**config.mk**
```make
export PLATFORM = ihp-sg13g2
export DESIGN_NAME = div_seq
export DESIGN_NICKNAME = d
export VERILOG_FILES = /design/src/rtl/div_seq.sv
export SDC_FILE = /design/constraint.sdc
export NUM_CORES = 1
export LEC_CHECK = 0
export ABC_CLOCK_PERIOD_IN_PS = 2700
export BUFFER_PORTS_ARGS = -buffer_cell sg13g2_buf_2
export CAP_MARGIN = 20
export CELL_PAD_IN_SITES_DETAIL_PLACEMENT = 1
export CELL_PAD_IN_SITES_GLOBAL_PLACEMENT = 1
export CORE_UTILIZATION = 30
export CTS_CLUSTER_SIZE = 5
export DETAILED_ROUTE_END_ITERATION = 12
export PLACE_DENSITY = 0.63
export SLEW_MARGIN = 20
export SYNTH_ARGS = -nofsm -noshare
export SYNTH_HDL_FRONTEND = slang
export SYNTH_SLANG_ARGS = --single-unit
```
**constraint.sdc**
```tcl
create_clock -name clock -period 2.7 [get_ports clock]
set_input_delay 0.27 -clock clock [delete_from_list [all_inputs] [get_ports clock]]
set_output_delay 0.27 -clock clock [all_outputs]
set_load 0.05 [all_outputs]
```
**src/rtl/div_seq.sv**
```systemverilog
// div_seq: sequential radix-2 restoring divider, signed or unsigned.
//
// One quotient bit is produced per clock, so a division with a non-zero
// divisor always takes WIDTH+2 edges from the accepting edge to done.
// A zero divisor skips the iteration and completes on the next edge.
//
// Ports:
//   clock        rising-edge clock
//   reset_n      synchronous active-low reset
//   start        request a division (sampled only while busy=0)
//   signed_mode  1 = two's-complement operands, 0 = unsigned
//   dividend     numerator, latched with start
//   divisor      denominator, latched with start
//   busy         division in progress
//   done         one-cycle pulse, results valid
//   div_zero     last completed operation had a zero divisor
//   quotient     result quotient, held until the next completion
//   remainder    result remainder, held until the next completion
module div_seq #(
    parameter int WIDTH = 32
) (
    input  logic             clock,
    input  logic             reset_n,
    input  logic             start,
    input  logic             signed_mode,
    input  logic [WIDTH-1:0] dividend,
    input  logic [WIDTH-1:0] divisor,
    output logic             busy,
    output logic             done,
    output logic             div_zero,
    output logic [WIDTH-1:0] quotient,
    output logic [WIDTH-1:0] remainder
);

    localparam int CW = $clog2(WIDTH + 1);

    typedef enum logic [1:0] {
        IDLE,
        CALC,
        FIX
    } state_t;

    state_t state, state_next;

    logic [WIDTH-1:0] quo_acc;   // holds the dividend magnitude, shifted out as quotient bits shift in
    logic [WIDTH-1:0] rem_acc;
    logic [WIDTH-1:0] dvs_mag;
    logic [CW-1:0]    cnt;
    logic             sign_q;
    logic             sign_r;
    logic             zero_f;

    logic             sa, sb;
    logic [WIDTH-1:0] mag_a, mag_b;
    logic [WIDTH:0]   shifted;
    logic             ge;
    logic [WIDTH-1:0] rem_sub;
    logic [WIDTH-1:0] maxpos;

    assign sa    = signed_mode & dividend[WIDTH-1];
    assign sb    = signed_mode & divisor[WIDTH-1];
    assign mag_a = sa ? -dividend : dividend;
    assign mag_b = sb ? -divisor  : divisor;

    // Trial subtraction: the shifted partial remainder needs WIDTH+1 bits,
    // but when it is >= the divisor the difference always fits in WIDTH bits,
    // so the subtraction itself can be done modulo 2^WIDTH.
    assign shifted = {rem_acc, quo_acc[WIDTH-1]};
    assign ge      = (shifted >= {1'b0, dvs_mag});
    assign rem_sub = shifted[WIDTH-1:0] - dvs_mag;

    assign maxpos = {1'b0, {(WIDTH-1){1'b1}}};
    assign busy   = (state != IDLE);

    always_comb begin
        state_next = state;
        case (state)
            IDLE:    if (start) state_next = (divisor == '0) ? FIX : CALC;
            CALC:    if (cnt == CW'(1)) state_next = FIX;
            FIX:     state_next = IDLE;
            default: state_next = IDLE;
        endcase
    end

    always_ff @(posedge clock) begin
        if (!reset_n) begin
            state     <= IDLE;
            quo_acc   <= '0;
            rem_acc   <= '0;
            dvs_mag   <= '0;
            cnt       <= '0;
            sign_q    <= 1'b0;
            sign_r    <= 1'b0;
            zero_f    <= 1'b0;
            done      <= 1'b0;
            div_zero  <= 1'b0;
            quotient  <= '0;
            remainder <= '0;
        end else begin
            state <= state_next;
            done  <= 1'b0;
            case (state)
                IDLE: begin
                    if (start) begin
                        quo_acc <= mag_a;
                        rem_acc <= '0;
                        dvs_mag <= mag_b;
                        cnt     <= CW'(WIDTH);
                        sign_q  <= sa ^ sb;
                        sign_r  <= sa;
                        zero_f  <= (divisor == '0);
                    end
                end
                CALC: begin
                    rem_acc <= ge ? rem_sub : shifted[WIDTH-1:0];
                    quo_acc <= {quo_acc[WIDTH-2:0], ge};
                    cnt     <= cnt - CW'(1);
                end
                FIX: begin
                    done     <= 1'b1;
                    div_zero <= zero_f;
                    if (zero_f) begin
                        quotient  <= maxpos;
                        remainder <= maxpos;
                    end else begin
                        // MIN / -1 needs no special case: |MIN| reinterpreted
                        // unsigned divided by 1 is MIN, and sign_q is 0.
                        quotient  <= sign_q ? -quo_acc : quo_acc;
                        remainder <= sign_r ? -rem_acc : rem_acc;
                    end
                end
                default: ;
            endcase
        end
    end

endmodule

```
==> After elaboration in Yosys (flattened, before gate mapping) <==
Index checks and enable logic that the tools add are counted.
{ "totals": {"regBits": 173, "in_bits": 68, "elab_cells": 52} }
{ "op_classes": {"n_addsub": 6, "order_cmp": 1, "eq_ne": 5, "mux": 18, "n_bitwise": 3, "reduce_logical": 7} }
{ "op_table": {"columns": ["op", "n"], "rows": [
  ["32-bit 2-to-1 mux", 9],
  ["32-bit negation", 4],
  ["32-bit one-hot mux with 2 select lines", 2],
  ["33-bit by 32-bit >= comparator with 1-bit output", 1],
  ["32-bit logical NOT", 1],
  ["32-bit subtractor", 1],
  ["6-bit one-hot mux with 2 select lines", 1],
  ["6-bit by 1-bit == test with 1-bit output, second input constant", 1],
  ["2-bit 2-to-1 mux", 3],
  ["6-bit 2-to-1 mux", 1],
  ["2-bit AND reduction", 3],
  ["6-bit by 1-bit subtractor with 6-bit output, second input constant", 1],
  ["2-bit inequality test, second input constant", 2],
  ["2-bit one-hot mux with 2 select lines", 1],
  ["2-bit nonzero test", 2],
  ["1-bit bitwise AND", 2],
  ["2-bit by 1-bit == test with 1-bit output, second input constant", 1],
  ["2-bit == test, second input constant", 1],
  ["2-bit logical NOT", 1],
  ["1-bit 2-to-1 mux", 1],
  ["1-bit XOR", 1]
]} }

==> Longest topological paths before layout <==
Gate-level depths: netlist (run 1).
{ "logic_depth": {"ltp_word": 4, "mapped_depth": 17} }

==> Least setup slack after synthesis (run 1) <==
OpenSTA, ideal clock, no wires.
{ "synth_path": {"path_type": "input port to flip-flop", "start": "input port divisor[0]", "end": "register dvs_mag[30]", "setup_ns": 0.128, "t_arrival_ns": 2.067, "required_time_ns": 2.572, "slack_ns": 0.504, "stages": 15, "path_buffers": 3, "cell_sequence": "nor4_2 > nand4_1 > nor4_2 > nand2b_1 > nor3_2 > nand3b_1 > buf_2 > or4_1 > buf_1 > or4_1 > or3_1 > buf_2 > o21ai_1 > xor2_1 > a21oi_1"} }
{ "synth_via": {"elab_chain_len": 2} }
{ "synth_lines": {"columns": ["item", "line", "source"], "rows": [
  ["start: declaration", "27", "input logic [WIDTH-1:0] divisor,"],
  ["32-bit negation", "63", "assign mag_b = sb ? -divisor : divisor;"],
  ["32-bit 2-to-1 mux", "63", null],
  ["end signal: assignment", "107", "dvs_mag <= mag_b;"],
  ["end: declaration", "47", "logic [WIDTH-1:0] dvs_mag;"]
]} }
No other way between the ends.
A chain may end at the register's enable or synchronous reset.

==> Final worst setup path (run 1) <==
{ "layout_path": {"start": "register quo_acc[0]", "end": "register quotient[31]"} }
{ "layout_via": {"elab_chain_len": 3} }
{ "layout_lines": {"columns": ["item", "line", "source"], "rows": [
  ["start: declaration", "45", "logic [WIDTH-1:0] quo_acc;"],
  ["start signal: assignment", "105", "quo_acc <= mag_a;"],
  ["start signal: assignment", "116", "quo_acc <= {quo_acc[WIDTH-2:0], ge};"],
  ["32-bit negation", "128", "quotient <= sign_q ? -quo_acc : quo_acc;"],
  ["32-bit 2-to-1 mux", "128", null],
  ["32-bit 2-to-1 mux", "122", "if (zero_f) begin"],
  ["end signal: assignment", "123", "quotient <= maxpos;"],
  ["end signal: assignment", "128", null],
  ["end: declaration", "31", "output logic [WIDTH-1:0] quotient,"]
]} }
No other way between the ends.

==> results of run 1 <==
per-layer routing:
metal | vias to the layer above | share of wire | GRT usage
Metal1 | 5832 | - | -
Metal2 | 5119 | 0.58 | 0.200
Metal3 | 112 | 0.41 | 0.116
Metal4 | 0 | 0.014 | 0.00135
Metal5 | - | 0 | 0
area by class of cell:
| cell class | count | area [um2] |
|---|---|---|
| clock buffer | 49 | 1500 |
| sequential | 173 | 8480 |
| inverter | 70 | 381 |
| fill | 5207 | 45100 |
| timing repair buffer | 280 | 2300 |
| multi-input combinational | 1130 | 11400 |
| tie | 173 | 1260 |
| clock inverter | 13 | 70.8 |
where the power goes:
part,switching [uW],internal (uW)
sequential,155,3790
combinational,900,495
clock,905,1770
total,1960,6060
synth_stat cells, drive strengths merged:
master,n
nor2b,28
and3,6
nand4,14
nor4,19
and2,13
or4,13
a21o,18
xor2,48
nor2,154
nand3,33
and4,2
dfrbpq,173
a21oi,161
xnor2,132
nand2b,50
or3,9
inv,70
nand3b,11
nor3,83
nand2,102
buf,141
or2,18
o21ai,165
tiehi,1
a22oi,13
a221oi,38
how the worst max path moves through the flow:
stage	from	end	slack, ns	cells past startpoint
global placement	divisor[0]	zero_f	0.26	13
global route	rem_acc[0]	rem_acc[8]	0.01	14
CTS	rem_acc[19]	quo_acc[0]	0.22	14
floorplan	divisor[0]	dvs_mag[30]	0.50	15
detailed placement	divisor[0]	zero_f	0.22	13
finish	quo_acc[0]	quotient[31]	0.26	12
logic make-up (layout without fill, tap and decap cells):
group                  Yosys count  after routing
AO/OA/AOI/OAI                  395            395
AND/OR/NAND/NOR                555            555
other                            1            173
XOR/XNOR                       180            180
flip-flops                     173            173
buffers and inverters          211            412
critical path: stages (launching register included):
cell and delay (ns):
dfrbpq_1 0.21, or4_1 0.28, nor4_2 0.18, and4_1 0.22, nand4_1 0.21, nor3_2 0.16
nand3_1 0.19, or4_1 0.25, nand2b_2 0.13, nand3b_1 0.13, o21ai_1 0.13, xor2_1 0.15
o21ai_1 0.07
per-stage QoR:
| stage | power (uW) | instance area (um2) | setup WS, ns |
|---|---|---|---|
| floorplan | 4920 | 22600 | 0.504 |
| finish | 8020 | 25400 | 0.260 |
| detailed placement | 5360 | 23800 | 0.219 |
| global placement | 5340 | 23800 | 0.263 |
| global route | 8380 | 25400 | 0.0107 |
| CTS | 8070 | 25400 | 0.222 |
repair_timing:
item | in CTS | in global routing
setup endpoints to repair | 0 | 9
gates resized for setup | 0 | 1
setup buffers | 0 | 4
flip-flops by register name, indices dropped and copies added, names as in the netlist:
signal and flops:
quotient 32, div_zero 1, sign_q 1, dvs_mag 32
remainder 32, quo_acc 32, rem_acc 32, zero_f 1
sign_r 1, state 2, done 1, cnt 6
==> impl_metrics.yaml, run 1 <==
floorplan:
  rows: 70
  ios: 135
  die_h_um: 302
  die_area_um2: 91300
  die-width_um: 302
  core_um2: 70500
  start_util: 0.304
  taps: 0
critical_path:
  r2r_cells: 12
  cp_max_fo: 5
  worstReg2RegEnd: "quotient[31]"
  crit_required_ns: 2.97
  regToRegSetupSlack_ns: 0.26
  end_kind: "flip-flop"
  worstSetupStartpointType: "flip-flop"
  crit_type: "reg -> reg"
  reg2reg_from: "quo_acc[0]"
  worst_ep_arrival_time_ns: 2.71
synthesis:
  yosysSeqAreaShare: 0.396
  syn_area_um2: 21400
  synth.avg_cell_area_um2: 14.1
  ys_types: 35
  synthMuxAreaShare: 0
  ys_ff_latch: 173
  synth_comb_area_leader: "simple AND/OR/NAND/NOR gates"
  synth-compound-area-share: 0.181
  yosys_warnings: 1
  synth-simple-area-share: 0.230
  yosys.area.top_type_share: 0.396
  netlist_instances: 1515
  synth-xor-area-share: 0.122
  synth_area_leaders: "dfrbpq_1 40%, xnor2_1 9.0%, o21ai_1 7.0%, a21oi_1 6.8%, nor2_1 5.2%"
  synth_top_area_cell: "dfrbpq_1"
detailed_routing:
  first_pass_iters: 5
  vias: 11100
  post_drt_via_cell_ratio: 5.86
  drtAntennaViolNets: 0
  wl_per_cell_um: 28.5
  dr_wl_metal3_mm: 21.9
  metal2_length_mm: 31.1
  routed_wirelength_mm: 53.7
  first_iter_violations: 572
  drc: 0
  metal4_length_um: 751
place:
  post-place-cells: 1822
  place_hpwl_mm: 43.6
  place_congestion: 0.526
  io_buffers: 134
clock_tree:
  clockBufferDepth: 3
  cts-root-buf: "buf_8"
  cts_tree: "done"
  path_clk_slew_ns: 0.03
  cts_hold_buf: 0
  clk_latency_ns: 0.38
  cts_buffers: 49
  htree_num_levels: 5
  cts_num_sinks: 173
flow_run:
  drv_cap: 0
sta:
  drv_slew: 0
  fmax_mhz: 410
  setup-violations-final: 0
  fin_crit_ns: 2.44
  worst_slew_pin_slew_ns: 0.450
  drv_fanout: 1
  relSlewSlack: 0.821
  whs_ns: 0.103
  clock_skew_ns: 0.0116
  finalHoldViolations: 0
  fin_crit_sh: 0.904
  rsz0062_at_grt: "no"
  tns_ns: 0
grt:
  grt_pass1_wl_mm: 82.7
  grt_use_total: 0.0772
  grt_start_max_net_pins: 17
  antenna_found_initial: 0
  grt.overflow.total: 0
  grt_pass1_vias: 11800
final_layout:
  fin_util: 0.360
  mostFrequentLayoutCells: "173 x dfrbpq_1, 173 x tiehi, 165 x o21ai_1, 161 x a21oi_1, 154 x nor2_1"
  diodes: 0
  nets: 1945
  instances_no_fill: 1888
  drive_above_1_share: 0.109
  area_growth_pct: 18.7
worst_hold_path:
  hold_end: "dvs_mag[0]"
  min_from: "divisor[0]"
  worstHoldPathCells: 3
  min_path_type: "in -> reg"
outcome:
  status: "complete, but fails checks"
  violations: "max-fanout violations"
pwr:
  power_density_nw_per_um2: 316
  irDropWorstVdd_mv: 4.71
  p_leak_uw: 2.75
(Power assumes the default switching activity.)
==> run 2: changes to the inputs <==
--- a/config.mk
+++ b/config.mk
@@ -6,14 +6,14 @@
 export NUM_CORES = 1
 export LEC_CHECK = 0
 export ABC_CLOCK_PERIOD_IN_PS = 2700
-export BUFFER_PORTS_ARGS = -buffer_cell sg13g2_buf_2
 export CAP_MARGIN = 20
 export CELL_PAD_IN_SITES_DETAIL_PLACEMENT = 1
 export CELL_PAD_IN_SITES_GLOBAL_PLACEMENT = 1
 export CORE_UTILIZATION = 30
 export CTS_CLUSTER_SIZE = 5
 export DETAILED_ROUTE_END_ITERATION = 12
-export PLACE_DENSITY = 0.63
+export DONT_BUFFER_PORTS = 1
+export PLACE_DENSITY = 0.6
 export SLEW_MARGIN = 20
 export SYNTH_ARGS = -nofsm -noshare
 export SYNTH_HDL_FRONTEND = slang
==> run 2 against run 1 <==
  * The flow finishes with violations (negative hold slack, max-fanout violations)
  * Critical endpoint unchanged
  * Non-clock buffer count shrank 142
  * Largest cell class unchanged
  * Sequential share of layout area up 1.7 points
  * Fmax decreased by 0.94%
==> impl_metrics.yaml, run 2 (synthesis results as in run 1) <==
outcome:
  status: "complete, but fails checks"
  violations: "negative hold slack, max-fanout violations"
critical_path:
  path_buf_inv: 0
  slowest_stage: "or4_1"
  end_kind: "flip-flop"
  worstSetupStartpointType: "flip-flop"
  cp_max_fo: 4
  crit_path_max_incr_delay_ns: 0.28
  crit_type: "reg -> reg"
  crit_required_ns: 2.96
  critical-path-top-delay-family: "simple AND/OR/NAND/NOR gates"
  crit_chain: "or4_1, nor4_2, and4_1, nand4_1, nor3_2, nand3_1, or4_1, nand2b_2, nand3b_1, o21ai_1, xor2_1, o21ai_1"
  worst_ep_arrival_time_ns: 2.72
grt:
  grtUsagemetal4: 0
  grt.overflow.total: 0
  metal2_usage: 0.194
  top_usage_layer: "Metal2"
  grt_start_max_net_pins: 76
  grt_pass1_wl_mm: 80.1
  grt_use_metal3: 0.117
  grt_use_total: 0.0760
  antenna_found_initial: 0
  grt_pass1_vias: 11300
detailed_routing:
  drc: 0
  drtAntennaViolNets: 0
  first_iter_violations: 483
  post_drt_via_cell_ratio: 6.03
  first_pass_iters: 5
  wl_per_cell_um: 30.2
  vias: 10500
  routed_wirelength_mm: 52.7
place:
  place_congestion: 0.508
  place_hpwl_mm: 42.3
  pre_cts_slack_ns: 0.193
  io_buffers: 0
clock_tree:
  htree_num_levels: 5
  cts_buffers: 49
  post_cts_resized: 0
  cts_num_sinks: 173
  clockBufferDepth: 3
  path_clk_slew_ns: 0.03
  cts_tree: "done"
  post-cts-setup-buffer-count: 0
  cts-root-buf: "buf_8"
  clk_latency_ns: 0.38
floorplan:
  taps: 0
  die_area_um2: 91300
  rows: 70
  core_um2: 70500
  die_h_um: 302
  start_util: 0.304
  ios: 135
  die-width_um: 302
sta:
  fin_crit_ns: 2.46
  whs_ns: -0.00693
  fmax_mhz: 406
  clock_skew_ns: 0.00527
  fin_crit_sh: 0.912
  tns_ns: 0
  timing.final.ws_setup_ns: 0.237
  worst_slew_pin_slew_ns: 0.516
  drv_fanout: 1
  finalHoldViolations: 3
  drv_slew: 0
  setup-violations-final: 0
  rsz0062_at_grt: "no"
  relSlewSlack: 0.794
final_layout:
  nets: 1803
  nFillCells: 5196
  drive_above_1_share: 0.0401
  diodes: 0
  area_growth_pct: 12.9
  mostFrequentLayoutCells: "173 x dfrbpq_1, 173 x tiehi, 165 x o21ai_1, 161 x a21oi_1, 154 x nor2_1"
  multi_input_area_um2: 11400
  regArea_um2: 8480
pwr:
  p_leak_uw: 2.83
  power_density_nw_per_um2: 327
  irDropWorstVdd_mv: 4.50
worst_hold_path:
  min_path_type: "in -> reg"
flow_run:
  drv_cap: 0
-- run 2: cell count changes in the layout (fill, tap and decap cells not counted), sizes merged --
cell         before  now
buf             329  183
dlygate4sd3       0    4
-- run 2: report_power, final --
part	total (uW)	switching, uW	internal, uW
combinational	1160	731	432
sequential	4050	267	3790
clock	2680	901	1770
-- run 2: cell type report --
| cell class | count | area share |
|---|---|---|
| clock inverter | 13 | 0.00293 |
| clock buffer | 49 | 0.0623 |
| inverter | 70 | 0.0158 |
| multi-input combinational | 1130 | 0.472 |
| sequential | 173 | 0.351 |
| tie | 173 | 0.0520 |
| timing repair buffer | 138 | 0.0442 |
-- run 2: worst paths after layout --
path          startpoint      endpoint  slack [ns]  cells past startpoint
max reg2reg   quo_acc[1]  quotient[31]        0.24                     12
min              reset_n      state[0]      -0.007                      1
max           quo_acc[1]  quotient[31]        0.24                     12
min reg2reg  quo_acc[18]   quo_acc[18]        0.31                      2
-- run 2: stage by stage --
| step | instance area [um2] | util | instances | power [uW] |
|---|---|---|---|---|
| after floorplan | 22600 | - | 1687 | 4920 |
| after global placement | 22500 | 0.319 | 1680 | 5230 |
| after detailed placement | 22500 | 0.319 | 1680 | 5250 |
| after CTS | 24100 | 0.343 | 1745 | 7960 |
| after global routing | 24200 | 0.343 | 1746 | 8250 |
| final | 24200 | 0.343 | 1746 | 7900 |
-- run 2: what timing repair did --
action                                  in CTS  in global routing
endpoints found under the hold margin        3                  1
endpoints found under the setup margin       0                  0
hold buffers                                 3                  1
-- run 2: per-layer routing --
layer   vias to the layer above  part of all wire  wire [um]
Metal1                     5564                 -          -
Metal2                     4861              0.57      29900
Metal3                      112              0.42      22200
Metal4                        0             0.012        658
Metal5                        -                 0          0
-- run 2: worst reg2reg max path: cells and delay by family (launching register included) --
kind | cells | stage delay, ns
compound gates | 2 | 0.21
xor+xnor | 1 | 0.13
simple gates | 9 | 1.82
flops | 1 | 0.19
==> run 3: changes to the inputs <==
--- a/config.mk
+++ b/config.mk
@@ -14,7 +14,7 @@
 export DETAILED_ROUTE_END_ITERATION = 12
 export DONT_BUFFER_PORTS = 1
 export PLACE_DENSITY = 0.6
-export SLEW_MARGIN = 20
+export SLEW_MARGIN = 10
 export SYNTH_ARGS = -nofsm -noshare
 export SYNTH_HDL_FRONTEND = slang
 export SYNTH_SLANG_ARGS = --single-unit
==> constraint.sdc (replaced) <==
create_clock -name clock -period 2.7 [get_ports clock]
set_input_delay 0.27 -clock clock [delete_from_list [all_inputs] [get_ports clock]]
set_output_delay 0.27 -clock clock [all_outputs]
set_load 0.005 [all_outputs]
==> run 3 against run 2 <==
  * The run still ends with negative hold slack, max-fanout violations unresolved
  * Utilization grew 0.051 points
  * Total power is 1.2% lower
  * Register-to-register slack got worse by 0.03 ns
  * Routed wire length is 1.9% higher
  * Via count grew 0.58%
  * Worst setup slack worse by 0.026 ns
  * Global-route usage rose by 0.17 points
  * Sequential power decreased by 2%
  * Hold slack got worse by 0.00098 ns
  * Largest cell class unchanged
==> impl_metrics.yaml, run 3 (synthesis results as in run 1) <==
floorplan:
  taps: 0
  start_util: 0.304
  die-width_um: 302
  die_area_um2: 91300
  core_um2: 70500
  rows: 70
  die_h_um: 302
  ios: 135
worst_hold_path:
  worstHoldPathCells: 1
  min_path_type: "in -> reg"
sta:
  drv_fanout: 1
  relSlewSlack: 0.797
  rsz0062_at_grt: "no"
  fmax_mhz: 402
  clock_skew_ns: 0.00917
  whs_ns: -0.00791
  tns_ns: 0
  setup-violations-final: 0
  finalHoldViolations: 2
  drv_slew: 0
  fin_crit_sh: 0.922
  fin_crit_ns: 2.49
  worst_slew_pin_slew_ns: 0.509
flow_run:
  drv_cap: 0
critical_path:
  crit_type: "reg -> reg"
  cp_max_fo: 4
  worstSetupStartpointType: "flip-flop"
  r2r_cells: 12
  crit_chain: "or4_1, nor4_2, and4_1, nand4_1, nor3_2, nand3_1, or4_1, nand2b_2, nand3b_1, o21ai_1, xor2_1, o21ai_1"
  slowest_stage: "or4_1"
  end_kind: "flip-flop"
  worst_ep_arrival_time_ns: 2.76
  crit_path_max_incr_delay_ns: 0.29
  crit_required_ns: 2.97
detailed_routing:
  wl_per_cell_um: 30.6
  post_drt_via_cell_ratio: 6.05
  metal2_length_mm: 30.4
  vias: 10600
  drtAntennaViolNets: 0
  first_iter_violations: 523
  dr_wl_metal3_mm: 22.8
  first_pass_iters: 5
  drc: 0
  metal4_length_um: 521
  routed_wirelength_mm: 53.7
place:
  place_hpwl_mm: 43.0
  io_buffers: 0
  dpl_cell_area_um2: 22600
  place_congestion: 0.507
  post-place-cells: 1686
clock_tree:
  cts_num_sinks: 173
  clockBufferDepth: 3
  path_clk_slew_ns: 0.03
  htree_num_levels: 5
  cts_tree: "done"
  post-cts-setup-buffer-count: 0
  post_cts_resized: 0
  cts_buffers: 49
  cts-root-buf: "buf_8"
  clk_latency_ns: 0.38
final_layout:
  instances_no_fill: 1752
  drive_above_1_share: 0.0394
  final_area_um2: 24200
  diodes: 0
  area_growth_pct: 13.1
  mostFrequentLayoutCells: "173 x dfrbpq_1, 173 x tiehi, 165 x o21ai_1, 161 x a21oi_1, 154 x nor2_1"
  nets: 1809
grt:
  grt.overflow.total: 0
  grt_pass1_wl_mm: 81.6
  grt_pass1_vias: 11300
  antenna_found_initial: 0
  grt_start_max_net_pins: 76
  grt_use_total: 0.0777
pwr:
  p_leak_uw: 2.83
  finalPower_uw: 7800
  irDropWorstVdd_mv: 8.49
  power_density_nw_per_um2: 323
outcome:
  status: "complete, but fails checks"
  violations: "negative hold slack, max-fanout violations"
-- run 3: layout make-up --
class | count | area (um2)
timing repair buffer | 144 | 1100
sequential | 173 | 8480
clock inverter | 13 | 70.8
fill | 5169 | 46300
tie | 173 | 1260
multi-input combinational | 1130 | 11400
clock buffer | 49 | 1500
inverter | 70 | 381
-- run 3: worst max-delay path, delay by kind of cell (launching register included) --
family | cells | cell delay (ns)
XOR/XNOR | 1 | 0.13
AND/OR/NAND/NOR | 9 | 1.85
flip-flops | 1 | 0.19
AO/OA/AOI/OAI | 2 | 0.21
-- run 3: final timing paths --
path / to / startpoint / slack (ns)
hold / removal: state[0] / reset_n / -0.008
hold reg to reg: quo_acc[10] / quo_acc[10] / 0.31
setup / recovery: quotient[31] / quo_acc[0] / 0.21
setup reg to reg: quotient[31] / quo_acc[0] / 0.21
-- run 3: where the power goes --
group          total (uW)  internal [uW]  switching, uW
Clock                2680           1770            907
Combinational        1160            434            729
Sequential           3960           3790            170
Total                7800           5990           1810
-- run 3: what timing repair did --
item / 4_1_cts / 5_1_grt
endpoints found under the setup margin: 0 / 0
hold buffers: 4 / 0
endpoints found under the hold margin: 4 / 0
-- run 3: routing by layer --
metal,track usage,up-vias,part of all wire
Metal4,0,0,0.0097
Metal1,-,5586,-
Metal5,0,-,0
Metal2,0.199,4920,0.57
Metal3,0.120,92,0.42
-- run 3: through the flow --
stage	setup slack (ns)	utilization
4_1_cts	0.199	0.343
2_1_floorplan	0.504	-
6_report	0.211	0.343
3_3_place_gp	0.228	0.320
5_1_grt	0.0115	0.343
3_5_place_dp	0.163	0.320
